File: src/rtl/regfile_arb_pkg.sv
// Shared types and default sizing for the two-requester register-file arbiter.
package regfile_arb_pkg;
  localparam int NUM_REQ    = 2;
  localparam int DEF_WIDTH  = 16;
  localparam int DEF_ADDR_W = 3;

  typedef enum logic [1:0] {
    IDLE,
    ACCESS,
    RESP
  } state_t;
endpackage

File: src/rtl/regfile_arbiter_if.sv
// Client-side bus of the register-file arbiter: packed per-requester commands and shared response.
interface regfile_arbiter_if
  import regfile_arb_pkg::*;
#(
  parameter int WIDTH  = DEF_WIDTH,
  parameter int ADDR_W = DEF_ADDR_W
) ();
  logic [NUM_REQ-1:0]        req;
  logic [NUM_REQ-1:0]        we;
  logic [NUM_REQ-1:0]        re;
  logic [NUM_REQ*ADDR_W-1:0] waddr;
  logic [NUM_REQ*ADDR_W-1:0] raddr;
  logic [NUM_REQ*WIDTH-1:0]  wdata;
  logic [NUM_REQ-1:0]        done;
  logic [WIDTH-1:0]          rdata;

  modport master (output req, we, re, waddr, raddr, wdata, input done, rdata);
  modport slave  (input req, we, re, waddr, raddr, wdata, output done, rdata);
endinterface

File: src/rtl/regfile_arbiter_picker.sv
// Combinational 2-way picker. Define REGFILE_ARB_RR_EN for round-robin ties;
// otherwise requester 0 wins every tie.
module arb_picker
  import regfile_arb_pkg::*;
(
  input  logic [NUM_REQ-1:0] i_req,
  input  logic               i_last_grant,
  output logic               o_valid,
  output logic               o_grant
);
  always_comb begin
    o_valid = |i_req;
`ifdef REGFILE_ARB_RR_EN
    if (&i_req) o_grant = ~i_last_grant;
    else        o_grant = i_req[1];
`else
    o_grant = ~i_req[0];
`endif
  end

  logic w_unused;
`ifdef REGFILE_ARB_RR_EN
  assign w_unused = 1'b0;
`else
  assign w_unused = i_last_grant;
`endif
endmodule

File: src/rtl/regfile_arbiter.sv
// Shares one register-file write/read port between two requesters; each grant
// runs IDLE -> ACCESS -> RESP with registered rf_* outputs and a done pulse.
module regfile_arbiter
  import regfile_arb_pkg::*;
#(
  parameter int WIDTH  = DEF_WIDTH,
  parameter int ADDR_W = DEF_ADDR_W
) (
  input  logic              clk,
  input  logic              rst,
  regfile_arbiter_if.slave  bus,
  output logic              rf_write_enable,
  output logic              rf_read_enable,
  output logic [ADDR_W-1:0] rf_write_addr,
  output logic [ADDR_W-1:0] rf_read_addr,
  output logic [WIDTH-1:0]  rf_write_data,
  input  logic [WIDTH-1:0]  rf_read_data
);
  state_t             r_state, w_state_nxt;
  logic               r_grant, r_last_grant;
  logic [NUM_REQ-1:0] r_done;
  logic [WIDTH-1:0]   r_rdata;
  logic               w_valid, w_grant;

  arb_picker u_picker (
    .i_req        (bus.req),
    .i_last_grant (r_last_grant),
    .o_valid      (w_valid),
    .o_grant      (w_grant)
  );

  always_ff @(posedge clk or negedge rst) begin
    if (!rst) r_state <= IDLE;
    else      r_state <= w_state_nxt;
  end

  always_comb begin
    w_state_nxt = r_state;
    case (r_state)
      IDLE:    if (w_valid) w_state_nxt = ACCESS;
      ACCESS:  w_state_nxt = RESP;
      RESP:    w_state_nxt = IDLE;
      default: w_state_nxt = IDLE;
    endcase
  end

  // Addresses and write data keep their last values; only enables clear after ACCESS.
  always_ff @(posedge clk or negedge rst) begin
    if (!rst) begin
      rf_write_enable <= 1'b0;
      rf_read_enable  <= 1'b0;
      rf_write_addr   <= '0;
      rf_read_addr    <= '0;
      rf_write_data   <= '0;
      r_grant         <= 1'b0;
      r_last_grant    <= 1'b1;
      r_done          <= '0;
      r_rdata         <= '0;
    end else begin
      case (r_state)
        IDLE: begin
          if (w_valid) begin
            rf_write_enable <= bus.we[w_grant];
            rf_read_enable  <= bus.re[w_grant];
            rf_write_addr   <= bus.waddr[int'(w_grant)*ADDR_W +: ADDR_W];
            rf_read_addr    <= bus.raddr[int'(w_grant)*ADDR_W +: ADDR_W];
            rf_write_data   <= bus.wdata[int'(w_grant)*WIDTH +: WIDTH];
            r_grant         <= w_grant;
            r_last_grant    <= w_grant;
          end
        end
        ACCESS: begin
          if (rf_read_enable) r_rdata <= rf_read_data;
          rf_write_enable <= 1'b0;
          rf_read_enable  <= 1'b0;
          r_done[r_grant] <= 1'b1;
        end
        RESP:    r_done <= '0;
        default: r_done <= '0;
      endcase
    end
  end

  assign bus.done  = r_done;
  assign bus.rdata = r_rdata;
endmodule

File: src/flat_wrapper.sv
// flat-port wrapper written by rule: the top's interface ports become plain ports
module regfile_arbiter_flat import regfile_arb_pkg::*;
#(
  parameter int WIDTH  = DEF_WIDTH,
  parameter int ADDR_W = DEF_ADDR_W
)
  (clk, rst, rf_write_enable, rf_read_enable, rf_write_addr, rf_read_addr, rf_write_data, rf_read_data, bus_req, bus_we, bus_re, bus_waddr, bus_raddr, bus_wdata, bus_done, bus_rdata);
  regfile_arbiter_if #(.WIDTH(WIDTH), .ADDR_W(ADDR_W)) bus_i ();
  input  logic clk;
  input  logic rst;
  output logic rf_write_enable;
  output logic rf_read_enable;
  output logic [ADDR_W-1:0] rf_write_addr;
  output logic [ADDR_W-1:0] rf_read_addr;
  output logic [WIDTH-1:0] rf_write_data;
  input  logic [WIDTH-1:0] rf_read_data;
  input wire logic [$bits(bus_i.req)-1:0] bus_req;
  input wire logic [$bits(bus_i.we)-1:0] bus_we;
  input wire logic [$bits(bus_i.re)-1:0] bus_re;
  input wire logic [$bits(bus_i.waddr)-1:0] bus_waddr;
  input wire logic [$bits(bus_i.raddr)-1:0] bus_raddr;
  input wire logic [$bits(bus_i.wdata)-1:0] bus_wdata;
  output wire logic [$bits(bus_i.done)-1:0] bus_done;
  output wire logic [$bits(bus_i.rdata)-1:0] bus_rdata;
  assign bus_i.req = bus_req;
  assign bus_i.we = bus_we;
  assign bus_i.re = bus_re;
  assign bus_i.waddr = bus_waddr;
  assign bus_i.raddr = bus_raddr;
  assign bus_i.wdata = bus_wdata;
  assign bus_done = bus_i.done;
  assign bus_rdata = bus_i.rdata;
  regfile_arbiter #(.WIDTH(WIDTH), .ADDR_W(ADDR_W)) u_core (.clk(clk), .rst(rst), .bus(bus_i), .rf_write_enable(rf_write_enable), .rf_read_enable(rf_read_enable), .rf_write_addr(rf_write_addr), .rf_read_addr(rf_read_addr), .rf_write_data(rf_write_data), .rf_read_data(rf_read_data));
endmodule
File: config.mk
export PLATFORM = asap7
export DESIGN_NAME = regfile_arbiter_flat
export DESIGN_NICKNAME = d
export VERILOG_FILES = /design/src/rtl/regfile_arb_pkg.sv /design/src/rtl/regfile_arbiter_if.sv /design/src/rtl/regfile_arbiter_picker.sv /design/src/rtl/regfile_arbiter.sv /design/src/flat_wrapper.sv
export SDC_FILE = /design/constraint.sdc
export NUM_CORES = 1
export LEC_CHECK = 0
export BUFFER_PORTS_ARGS = -buffer_cell BUFx2_ASAP7_75t_R
export CORE_MARGIN = 1.2
export CORE_UTILIZATION = 42
export CORNER = BC
export CTS_CLUSTER_SIZE = 12
export DETAILED_ROUTE_END_ITERATION = 6
export PLACE_DENSITY = 0.67
export SYNTH_ARGS = -nofsm -noshare
export SYNTH_HDL_FRONTEND = slang
export SYNTH_SLANG_ARGS = --single-unit
File: constraint.sdc
# times in ps, capacitances in fF
create_clock -name clk -period 190 [get_ports clk]
set_input_delay 19 -clock clk [delete_from_list [all_inputs] [get_ports clk]]
set_output_delay 19 -clock clk [all_outputs]
set_load 5 [all_outputs]
### After elaboration in Yosys (flattened, before gate mapping)

Index checks and enable logic that the tools add are counted.

| storage, ports and cells | value |
|---|---|
| bits in registers | 45 |
| word-level logic and storage cells | 40 |
| output and inout bits | 42 |
| bits of input ports | 68 |

| cells by class | value |
|---|---|
| shift-type cells | 3 |
| equal/unequal tests | 2 |
| bitwise operators | 2 |
| reductions and logical operators | 7 |
| multiply operators | 1 |
| order comparisons | 3 |
| muxes and demuxes | 13 |

Operators by type and width:

| cell | count |
|---|---|
| $shiftx A6 B32 Y3 | 2 |
| $shiftx A32 B6 Y16 | 1 |
| $pmux W2 S2 | 2 |
| $mux W1 | 7 |
| $reduce_and A2 Y1 | 3 |
| $lt A1 B2 Y1 const B | 2 |
| $pmux W1 S2 | 2 |
| $mul A1 B2 Y3 const B | 1 |
| $eq A2 B1 Y1 const B | 1 |
| $logic_not A2 Y1 | 1 |
| $mux W2 | 1 |
| $ne A2 B2 Y1 const B | 1 |
| $or A2 B2 Y2 | 1 |
| $reduce_bool A2 Y1 | 1 |
| $reduce_or A2 Y1 | 1 |
| $demux W1 S1 | 1 |
| $ge A1 B1 Y1 const B | 1 |
| $logic_and A1 B1 Y1 | 1 |
| $not A1 Y1 | 1 |

### Longest topological paths before layout

Gate-level depths: netlist of the first run.

| logic depth | value |
|---|---|
| word-level depth | 6 |
| mapped depth | 7 |
| depth with buffers taken out | 5 |

### Cells and area by module

A second synthesis of the first run with hierarchy kept.

| second synthesis, totals | value |
|---|---|
| cells, all modules | 251 |
| area, all modules | 34.555 µm² |

Modules (own cells, without submodules):

| module | cells each | instances | area each (µm²) | sequential area each (µm²) |
|---|---|---|---|---|
| regfile_arbiter | 249 | 1 | 34.336 | 17.438 |
| arb_picker | 2 | 1 | 0.219 | 0.000 |

### Worst setup path before layout of the first run

OpenSTA, ideal clock, no wires.

| timing path | value |
|---|---|
| kind | register to register |
| start point | register u_core.r_state[1] |
| end point | register u_core.rf_read_addr[2] |
| data arrival time | 152.3 ps |
| library setup time | 15.2 ps |
| stages on the path, launching flop included | 7 |
| path buffers | 1 |
| data required time | 174.8 ps |
| slack | 22.4 ps |
| clock period less this slack | 167.6 ps |
| path through | DFFASRHQNx1 AND2x4 NAND2x2 INVx4 BUFx3 OA211x2 AOI21x1 |

| between the ends | value |
|---|---|
| cells in the longest elaborated chain, start to end | 2 |

Ends and longest elaborated chain:

| what | line | text |
|---|---|---|
| from (decl) | regfile_arbiter.sv:19 | `state_t r_state, w_state_nxt;` |
| from (signal assigned) | regfile_arbiter.sv:34 | `else r_state <= w_state_nxt;` |
| $logic_not A2 Y1 | regfile_arbiter.sv:60 | `case (r_state)` |
| $reduce_and A2 Y1 (no source line) | - |  |
| to (signal assigned) | regfile_arbiter.sv:66 | `rf_read_addr <= bus.raddr[int'(w_grant)*ADDR_W +: ADDR_W];` |
| to (decl) | regfile_arbiter.sv:15 | `output logic [ADDR_W-1:0] rf_read_addr,` |

Every way passes these cells.
A chain may end at the register's enable or synchronous reset.

### Worst setup path in the final report of the first run

| timing path | value |
|---|---|
| start point | register u_core.r_state[1] |
| end point | register u_core.rf_write_data[1] |

| between the ends | value |
|---|---|
| cells in the longest elaborated chain, start to end | 2 |

Ends and longest elaborated chain:

| what | line | text |
|---|---|---|
| $logic_not A2 Y1 | regfile_arbiter.sv:60 |  |
| $reduce_and A2 Y1 (no source line) | - |  |
| to (signal assigned) | regfile_arbiter.sv:67 | `rf_write_data <= bus.wdata[int'(w_grant)*WIDTH +: WIDTH];` |
| to (decl) | regfile_arbiter.sv:16 | `output logic [WIDTH-1:0] rf_write_data,` |

Every way passes these cells.

==> results of run 1 <==
==> power by group <==
part | leakage, nW | total [mW] | internal [mW] | switching [mW]
sequential | 5.42 | 0.758 | 0.642 | 0.116
clock | 0.462 | 0.182 | 0.0691 | 0.113
combinational | 15.4 | 1.16 | 0.465 | 0.698
==> worst paths after layout <==
check | slack (ps) | end | cells after the start
min | 0.7 | u_core.bus.rdata[13] | 1
min reg2reg | 40 | u_core.rf_write_enable | 1
max | 14 | u_core.rf_write_data[1] | 6
min in group clk | 1 | u_core.rf_write_data[15] | 4
max in group asynchronous | 156 | u_core.rf_write_addr[1] | 1
max reg2reg | 14 | u_core.rf_write_data[1] | 6
==> placed cells by master, fill, tap and decap left out <==
cell type    instances
BUFx2              129
AND2x4               1
INVx3                1
AND2x2               2
BUFx6f               1
AOI21x1             22
INVx2                1
BUFx3                4
AO21x1               1
NAND2x2              1
OAI22x1              2
AND3x1               1
NAND2x1             25
BUFx8                1
OA21x2              20
INVx1               67
INVx4                1
TIEHIx1             45
OR2x2                1
NOR2x1               1
DFFASRHQNx1         45
AOI22x1              1
OR4x1               16
OA211x2             22
==> repair_timing <==
item / 4_1_cts / 5_1_grt
hold buffers: 5 / 9
hold endpoints to repair: 3 / 6
setup buffers: 0 / 0
==> state kept, by name (all words and copies together), names as in the netlist <==
signal	count
u_core.rf_read_enable	1
u_core.rf_write_data	16
u_core.bus.done	2
u_core.rf_write_addr	3
u_core.r_grant	1
u_core.rf_write_enable	1
u_core.rf_read_addr	3
u_core.r_state	2
u_core.bus.rdata	16
==> final cells by class <==
type | instances | area (um2) | area share
inverters | 69 | 3.08 | 0.0664
repair buffers | 128 | 9.46 | 0.204
flip-flops and latches | 45 | 17.1 | 0.368
tie cells | 45 | 1.97 | 0.0425
well taps | 64 | 1.87 | 0.0403
clock buffers | 7 | 0.612 | 0.0132
multi-input cells | 116 | 12.2 | 0.264
clock inverters | 1 | 0.0729 | 0.00157
==> metal layers <==
layer	global-route usage	vias up	wire, um
M4	0.0463	50	111
M3	0.124	172	313
M6	0	0	0
M5	0.0312	0	47
M1	-	1061	-
M7	0	-	0
M2	0.146	1386	251
==> per-stage QoR <==
stage | total power, mW | instance area (um2) | worst slack (ps)
final | 2.10 | 46.4 | 14.2
after detailed placement | 1.93 | 44.7 | 31.1
after global placement | 1.93 | 44.7 | 33.1
after CTS | 2.11 | 45.7 | 26.1
after floorplan | 1.66 | 35.6 | 22.5
after global routing | 2.19 | 46.4 | 8.58
==> cells in the mapped netlist, types with 2 or more instances <==
cell and number:
INVx1 67, DFFASRHQNx1 45, NAND2x1 25, AOI21x1 22
OA211x2 22, OA21x2 20, OR4x1 16, BUFx2 12
AND2x2 2, BUFx6f 2, OAI22x1 2
==> critical path: stages, from the launching register on <==
cell         delay, ps
DFFASRHQNx1         58
AND2x4              25
NAND2x2             11
INVx4               13
OA211x2             30
BUFx2               15
AOI21x1              8
==> cell families (layout without fill, tap and decap cells) <==
kind of cell    Yosys count  in the layout  synth area share
compound gates           68             68             0.229
flops                    45             45             0.506
buf+inv                  84            205             0.129
other cells               1             45           0.00130
simple gates             48             48             0.135
==> reports/results.ini, run 1 <==
[timing]
maxSlewViolCount = 0
setup_violations = 0
fin_crit_ps = 176
fin_crit_sh = 0.925
worst_slew_pin_slew_ps = 149
slew_headroom = 0.534
skew_ps = 3.40
rsz0062_at_grt = false
timing.hold.ws_ps = 0.672
max_freq_ghz = 5.69
finalHoldViolCount = 0
setup-tns-final_ps = 0

[power]
powerDensity_nw_per_um2 = 45400
vdd_drop_max_mv = 9.66
leakagePower_nw = 21.3

[floorplan]
start_util = 0.438
die_area_um2 = 129
ioPinCount = 110
rows = 32
core_area_um2 = 77.0
die_y_um = 11.4
fp.dieW_um = 11.4

[routing]
firstDrtPassIters = 4
drc = 0
vias_per_cell = 5.62
drt-initial-drc-count = 35
wl_per_cell_um = 1.52
antenna_left = 0
wl_um = 723
via_count = 2669

[synth]
synthCells = 246
synth.top_cell.area_share = 0.506
yosysSeqAreaShare = 0.506
ys_ff_latch = 45
syn-cell-area_um2 = 33.7
synth_area_per_cell_um2 = 0.137
ys_dominant_reg_cell = DFFASRHQNx1
yosys.area.top_type = DFFASRHQNx1
ys_top_cells_by_area = DFFASRHQNx1 51%, INVx1 8.7%, AOI21x1 7.6%, OA211x2 7.6%, NAND2x1 6.5%
yosysWarningCount = 1
synth_cell_type_count = 22
synthArstFlopShare = 1.00

[final_layout]
area_growth_syn_to_layout_pct = 37.7
drive_gt1_frac = 0.450
utilization = 0.602
fillers = 434
nNetsFinal = 478
stdcell_count = 475
num_antenna_cells = 0

[clock_tree]
tritoncts = built
cts_made_buffers = 5
clk_pin_slew_worst_paths_ps = 28
cts_sinks = 45
clockBufferDepth = 2
htree_levels = 2
insertion_delay_ps = 40
cts_resized = 0
cts_root_buf = BUFx2

[global_routing]
grt_max_degree = 50
groute.usage.overall = 0.0700
grt-ovfl-total = 0
grt_pass1_vias = 2651
grt_pass1_wl_um = 1170

[place]
post-dp-hpwl_um = 544
place.gp.congestion = 0.521
port_buffers = 109
dp.cells = 453

[hold_path]
hold_class = input port to async pin

[worst_setup_path]
startpoint_type = register
path_max_fanout = 23
critPathArrivalTime_ps = 202
cp-end-kind = register
critPathKind = register to register
required_ps = 216
crit_start = u_core.r_state[1]
r2r-start = u_core.r_state[1]

[outcome]
outcome = finished clean

[run]
drv_cap = 0

Power figures use the tool's default switching activity.
==> inputs of run 2 (changes only) <==
Settings changed: SYNTH_HIERARCHICAL from default to 1, SYNTH_MINIMUM_KEEP_SIZE from default to 0.
Clock period 190 ps to 166 ps, I/O delays scaled along.
==> run 2 against run 1 <==
Effect of this change:
- flip-flop and latch count did not move
- via count rose by 4.4%
- critical endpoint is now u_core/rf_write_data[0]
- register-to-register slack got worse by 4 ps
- non-clock buffer count rose by 37
- total power rose by 14%
- utilization rose by 3.8 points
- clock-buffer cell count did not move
- area after synthesis rose by 0.99%
- largest power group unchanged
- synthesized cell count rose by 0.81%
- sequential share of layout area fell by 2.2 points
- highest routed layer unchanged
- design area rose by 6.3%
- setup slack got worse by 4.1 ps
==> reports/results.ini, run 2 <==
[outcome]
outcome = finished clean  ; unchanged

[worst_setup_path]
rr_worst_depth = 5  ; was 6
path_max_fanout = 25  ; was 23
critPathArrivalTime_ps = 183  ; was 202 ps
critPathKind = register to register  ; unchanged
cp-end-kind = register  ; unchanged
required_ps = 193  ; was 216 ps
startpoint_type = register  ; unchanged

[routing]
wl_um = 775  ; was 723 um
wl_per_cell_um = 1.51  ; was 1.52 um
wl_m3_um = 356  ; was 313 um
wl_m4_um = 99  ; was 111 um
via_count = 2786  ; was 2,669
drt-initial-drc-count = 42  ; was 35
vias_per_cell = 5.43  ; was 5.62
drc = 0  ; unchanged
firstDrtPassIters = 3  ; was 4
antenna_left = 0  ; unchanged
wirelength_m2_um = 267  ; was 251 um

[global_routing]
grt_pass1_vias = 2783  ; was 2,651
grt_max_degree = 50  ; unchanged
groute.usage.overall = 0.0749  ; was 0.0700
grt_pass1_wl_um = 1240  ; was 1170 um
grt-ovfl-total = 0  ; unchanged

[place]
place.gp.congestion = 0.501  ; was 0.521
dp.cells = 457  ; was 453
post-dp-hpwl_um = 551  ; was 544 um
port_buffers = 109  ; unchanged

[timing]
setup-tns-final_ps = 0  ; unchanged
skew_ps = 3.61  ; was 3.40 ps
max_freq_ghz = 6.41  ; was 5.69 GHz
setup_violations = 0  ; unchanged
fin_crit_ps = 156  ; was 176 ps
finalHoldViolCount = 0  ; unchanged
worst_slew_pin_slew_ps = 93.6  ; was 149 ps
slew_headroom = 0.707  ; was 0.534
maxSlewViolCount = 0  ; unchanged
rsz0062_at_grt = false  ; unchanged
fin_crit_sh = 0.939  ; was 0.925

[synth]
synthCells = 248  ; was 246
syn-cell-area_um2 = 34.0  ; was 33.7 um2
synth_area_per_cell_um2 = 0.137  ; about the same
yosysWarningCount = 34  ; was 1

[floorplan]
core_area_um2 = 77.0  ; unchanged
ioPinCount = 110  ; unchanged
die_y_um = 11.4  ; about the same
start_util = 0.442  ; was 0.438
rows = 32  ; unchanged
die_area_um2 = 130  ; was 129 um2
fp.dieW_um = 11.4  ; about the same

[run]
drv_cap = 0  ; unchanged

[power]
leakagePower_nw = 23.2  ; was 21.3 nW
vdd_drop_max_mv = 9.66  ; about the same
power_mw = 2.40  ; was 2.10 mW
powerDensity_nw_per_um2 = 48600  ; was 45,400 nW/um2

[final_layout]
final_cell_mix = 163 x BUFx2, 67 x INVx1, 45 x DFFASRHQNx1, 45 x TIEHIx1, 25 x NAND2x1  ; was 129 x BUFx2, 67 x INVx1, 45 x DFFASRHQNx1, 45 x TIEHIx1, 25 x NAND2x1
area_growth_syn_to_layout_pct = 44.8  ; was 37.7%
stdcell_count = 513  ; was 475
drive_gt1_frac = 0.497  ; was 0.450
layout_commonest_cell = BUFx2  ; unchanged
num_antenna_cells = 0  ; unchanged
nNetsFinal = 516  ; was 478

[clock_tree]
insertion_delay_ps = 40  ; about the same
clockBufferDepth = 2  ; unchanged
cts_sinks = 45  ; unchanged
cts_made_buffers = 5  ; unchanged
cts_root_buf = BUFx2  ; unchanged
post-cts-setup-buffers = 0  ; unchanged
tritoncts = built  ; unchanged
clk_pin_slew_worst_paths_ps = 30  ; was 28 ps
htree_levels = 2  ; unchanged

[hold_path]
min_delay_path_depth = 4
hold_class = input port to register  ; was input port to async pin

run 2: metal layers:
layer	track usage	part of all wire
M7	0	0
M3	0.148	0.46
M4	0.0444	0.13
M2	0.146	0.34
M5	0.0286	0.066
M6	0	0
run 2: layout make-up:
type | count | area [um2]
repair buffers | 165 | 12.3
fillers | 453 | 27.7
multi-input cells | 115 | 12.1
tie cells | 45 | 1.97
clock buffers | 7 | 0.612
flip-flops and latches | 45 | 17.1
inverters | 71 | 3.25
well taps | 64 | 1.87
clock inverters | 1 | 0.0729
run 2: final timing paths:
path                                             start                        to  slack [ps]
worst max-delay path                 u_core/r_state[0]   u_core/rf_write_data[0]          10
min in group asynchronous                          rst      u_core/bus.rdata[11]           8
worst max register to register       u_core/r_state[0]   u_core/rf_write_data[0]          10
worst min-delay path                     bus_wdata[24]   u_core/rf_write_data[8]           3
worst min register to register  u_core/rf_write_enable    u_core/rf_write_enable          40
max in group asynchronous                          rst  u_core/rf_write_data[14]         136
run 2: repair_timing:
action                                  in CTS  in global routing
hold buffers                                47                  1
endpoints found under the setup margin      14                 17
endpoints found under the hold margin       68                  1
gates resized for setup                      2                  3
run 2: metrics by stage:
| stage | hold WS [ps] | worst slack [ps] | utilization | cell area, um2 |
|---|---|---|---|---|
| global route | 0.306 | 5.85 | 0.640 | 49.3 |
| floorplan | -0.303 | -3.17 | - | 36.0 |
| CTS | 0.0205 | 0.0186 | 0.638 | 49.1 |
| detailed placement | 32.8 | -1.43 | 0.585 | 45.0 |
| finish | 2.78 | 10.1 | 0.640 | 49.3 |
| global placement | 32.3 | 0.0937 | 0.585 | 45.0 |
run 2: worst max-delay path, cell delays in order, from the launching register on:
cell and delay, ps:
DFFASRHQNx1 55, INVx4 11, OR3x2 20, INVx6 12, OA211x2 31, AOI21x1 10
run 2: power breakdown:
| part | internal, mW | switching, mW |
|---|---|---|
| logic | 0.537 | 0.791 |
| clock network | 0.0791 | 0.129 |
| registers | 0.730 | 0.130 |
==> inputs of run 3 (changes only) <==
Settings changed: REMOVE_ABC_BUFFERS from default to 1.
==> run 3 against run 2 <==
Effect of this change:
- combinational power about the same
- design area about the same
- global-route usage rose by 0.14 points
- worst hold slack worse by 0.33 ps
- clock power grew 2%
- sequential power hardly changed
- via count grew 2.5%
- total power rose by 0.55%
- flip-flop and latch count did not move
- register-to-register slack got worse by 4 ps
- largest power group unchanged
==> reports/results.ini, run 3 (same netlist as run 2, synthesis figures left out) <==
[outcome]
outcome = finished clean  ; unchanged

[clock_tree]
cts_sinks = 45  ; unchanged
clk_pin_slew_worst_paths_ps = 30  ; about the same
post-cts-setup-buffers = 0  ; unchanged
clockBufferDepth = 2  ; unchanged
cts_made_buffers = 5  ; unchanged
cts_root_buf = BUFx2  ; unchanged
insertion_delay_ps = 40  ; about the same
tritoncts = built  ; unchanged
htree_levels = 2  ; unchanged

[worst_setup_path]
critPathTopFamily = flip-flops  ; unchanged
regToRegSetupSlack_ps = 6  ; was 10 ps
required_ps = 192  ; was 193 ps
critPathKind = register to register  ; unchanged
crit_path_top_delay_cell = DFFASRHQNx1  ; unchanged
max_stage_delay_ps = 55  ; about the same
critPathArrivalTime_ps = 186  ; was 183 ps
path_max_fanout = 25  ; unchanged
critPathBufInv = 2  ; unchanged
path_cells = INVx4 -> OR3x2 -> INVx5 -> OA211x2 -> AOI21x1  ; was INVx4 -> OR3x2 -> INVx6 -> OA211x2 -> AOI21x1
r2r-start = u_core/r_state[0]  ; unchanged
cp-end-kind = register  ; unchanged
startpoint_type = register  ; unchanged
crit_start = u_core/r_state[0]  ; unchanged

[final_layout]
area_growth_syn_to_layout_pct = 44.8  ; about the same
drive_gt1_frac = 0.497  ; unchanged
layout_commonest_cell = BUFx2  ; unchanged
fillers = 432  ; was 453
final_cell_mix = 163 x BUFx2, 67 x INVx1, 45 x DFFASRHQNx1, 45 x TIEHIx1, 25 x NAND2x1  ; unchanged
nNetsFinal = 516  ; unchanged
num_antenna_cells = 0  ; unchanged

[power]
powerDensity_nw_per_um2 = 48900  ; was 48,600 nW/um2
leakagePower_nw = 23.2  ; about the same
power_mw = 2.41  ; was 2.40 mW
vdd_drop_max_mv = 9.34  ; was 9.66 mV

[floorplan]
fp.dieW_um = 11.4  ; unchanged
start_util = 0.442  ; unchanged
die_y_um = 11.4  ; unchanged
die_area_um2 = 130  ; unchanged
core_area_um2 = 77.0  ; unchanged
ioPinCount = 110  ; unchanged
rows = 32  ; unchanged

[routing]
wl_m3_um = 361  ; was 356 um
via_count = 2857  ; was 2,786
drt-initial-drc-count = 47  ; was 42
wl_per_cell_um = 1.59  ; was 1.51 um
wl_um = 816  ; was 775 um
vias_per_cell = 5.57  ; was 5.43
drc = 0  ; unchanged
antenna_left = 0  ; unchanged
firstDrtPassIters = 4  ; was 3
wl_m4_um = 124  ; was 99 um
wirelength_m2_um = 287  ; was 267 um

[place]
post-dp-hpwl_um = 576  ; was 551 um
port_buffers = 109  ; unchanged
place.gp.congestion = 0.541  ; was 0.501
place_ws_ps = 8.23  ; was -1.43 ps

[timing]
max_freq_ghz = 6.27  ; was 6.41 GHz
slew_headroom = 0.533  ; was 0.707
rsz0062_at_grt = false  ; unchanged
fin_crit_ps = 160  ; was 156 ps
fin_crit_sh = 0.961  ; was 0.939
worst_slack_ps = 6.44  ; was 10.1 ps
worst_slew_pin_slew_ps = 150  ; was 93.6 ps
skew_ps = 3.48  ; was 3.61 ps
setup_violations = 0  ; unchanged
maxSlewViolCount = 0  ; unchanged
finalHoldViolCount = 0  ; unchanged

[hold_path]
worstHoldStart = bus_wdata[30]  ; was bus_wdata[24]
hold_class = input port to register  ; unchanged

[run]
drv_cap = 0  ; unchanged

[global_routing]
groute.usage.overall = 0.0763  ; was 0.0749
grt_pass1_wl_um = 1260  ; was 1240 um
grt_pass1_vias = 2717  ; was 2,783
grt-ovfl-total = 0  ; unchanged
grt_max_degree = 46  ; was 50

## run 3: worst paths after layout
kind	cells after the start	endpoint
min reg2reg	1	u_core/rf_write_enable
min	4	u_core/rf_write_data[14]
min in group asynchronous	2	u_core/bus.rdata[14]
max	5	u_core/rf_write_data[0]
max reg2reg	5	u_core/rf_write_data[0]
max in group asynchronous	2	u_core/r_state[1]
## run 3: power breakdown
part	switching, mW	leakage, nW	internal (mW)
sequential	0.130	5.42	0.731
combinational	0.797	17.3	0.539
clock	0.133	0.462	0.0792
total	1.06	23.2	1.35
## run 3: worst register-to-register path: stages, from the launching register on
cell	delay [ps]
DFFASRHQNx1	55
INVx4	11
OR3x2	19
INVx5	12
OA211x2	41
AOI21x1	9
## run 3: area by class of cell
type	count	area (um2)	share of cell area
tie	45	1.97	0.0400
timing repair buffer	165	12.3	0.250
inverter	71	3.24	0.0657
clock inverter	1	0.0729	0.00148
clock buffer	7	0.612	0.0124
sequential	45	17.1	0.346
multi-input combinational	115	12.1	0.246
tap	64	1.87	0.0379
## run 3: routing by layer
metal	part of all wire	track usage
M7	0	0
M6	0	0
M5	0.053	0.0286
M4	0.15	0.0483
M3	0.44	0.138
M2	0.35	0.163
## run 3: stage by stage
stage | std cells | utilization | TNS [ps] | area [um2] | hold slack, ps
2_1_floorplan | 276 | - | -2954 | 34.4 | -0.303
3_3_place_gp | 457 | 0.585 | 0 | 45.1 | 38.6
3_5_place_dp | 457 | 0.585 | 0 | 45.1 | 39.2
4_1_cts | 510 | 0.637 | 0 | 49.0 | 0.102
5_1_grt | 513 | 0.640 | 0 | 49.3 | 0.717
6_report | 513 | 0.640 | 0 | 49.3 | 2.45
## run 3: repair_timing
| action | in CTS | in global routing |
|---|---|---|
| resized for setup | 0 | 1 |
| hold buffers | 45 | 3 |
| hold endpoints to repair | 23 | 10 |
| endpoints found under the setup margin | 0 | 16 |
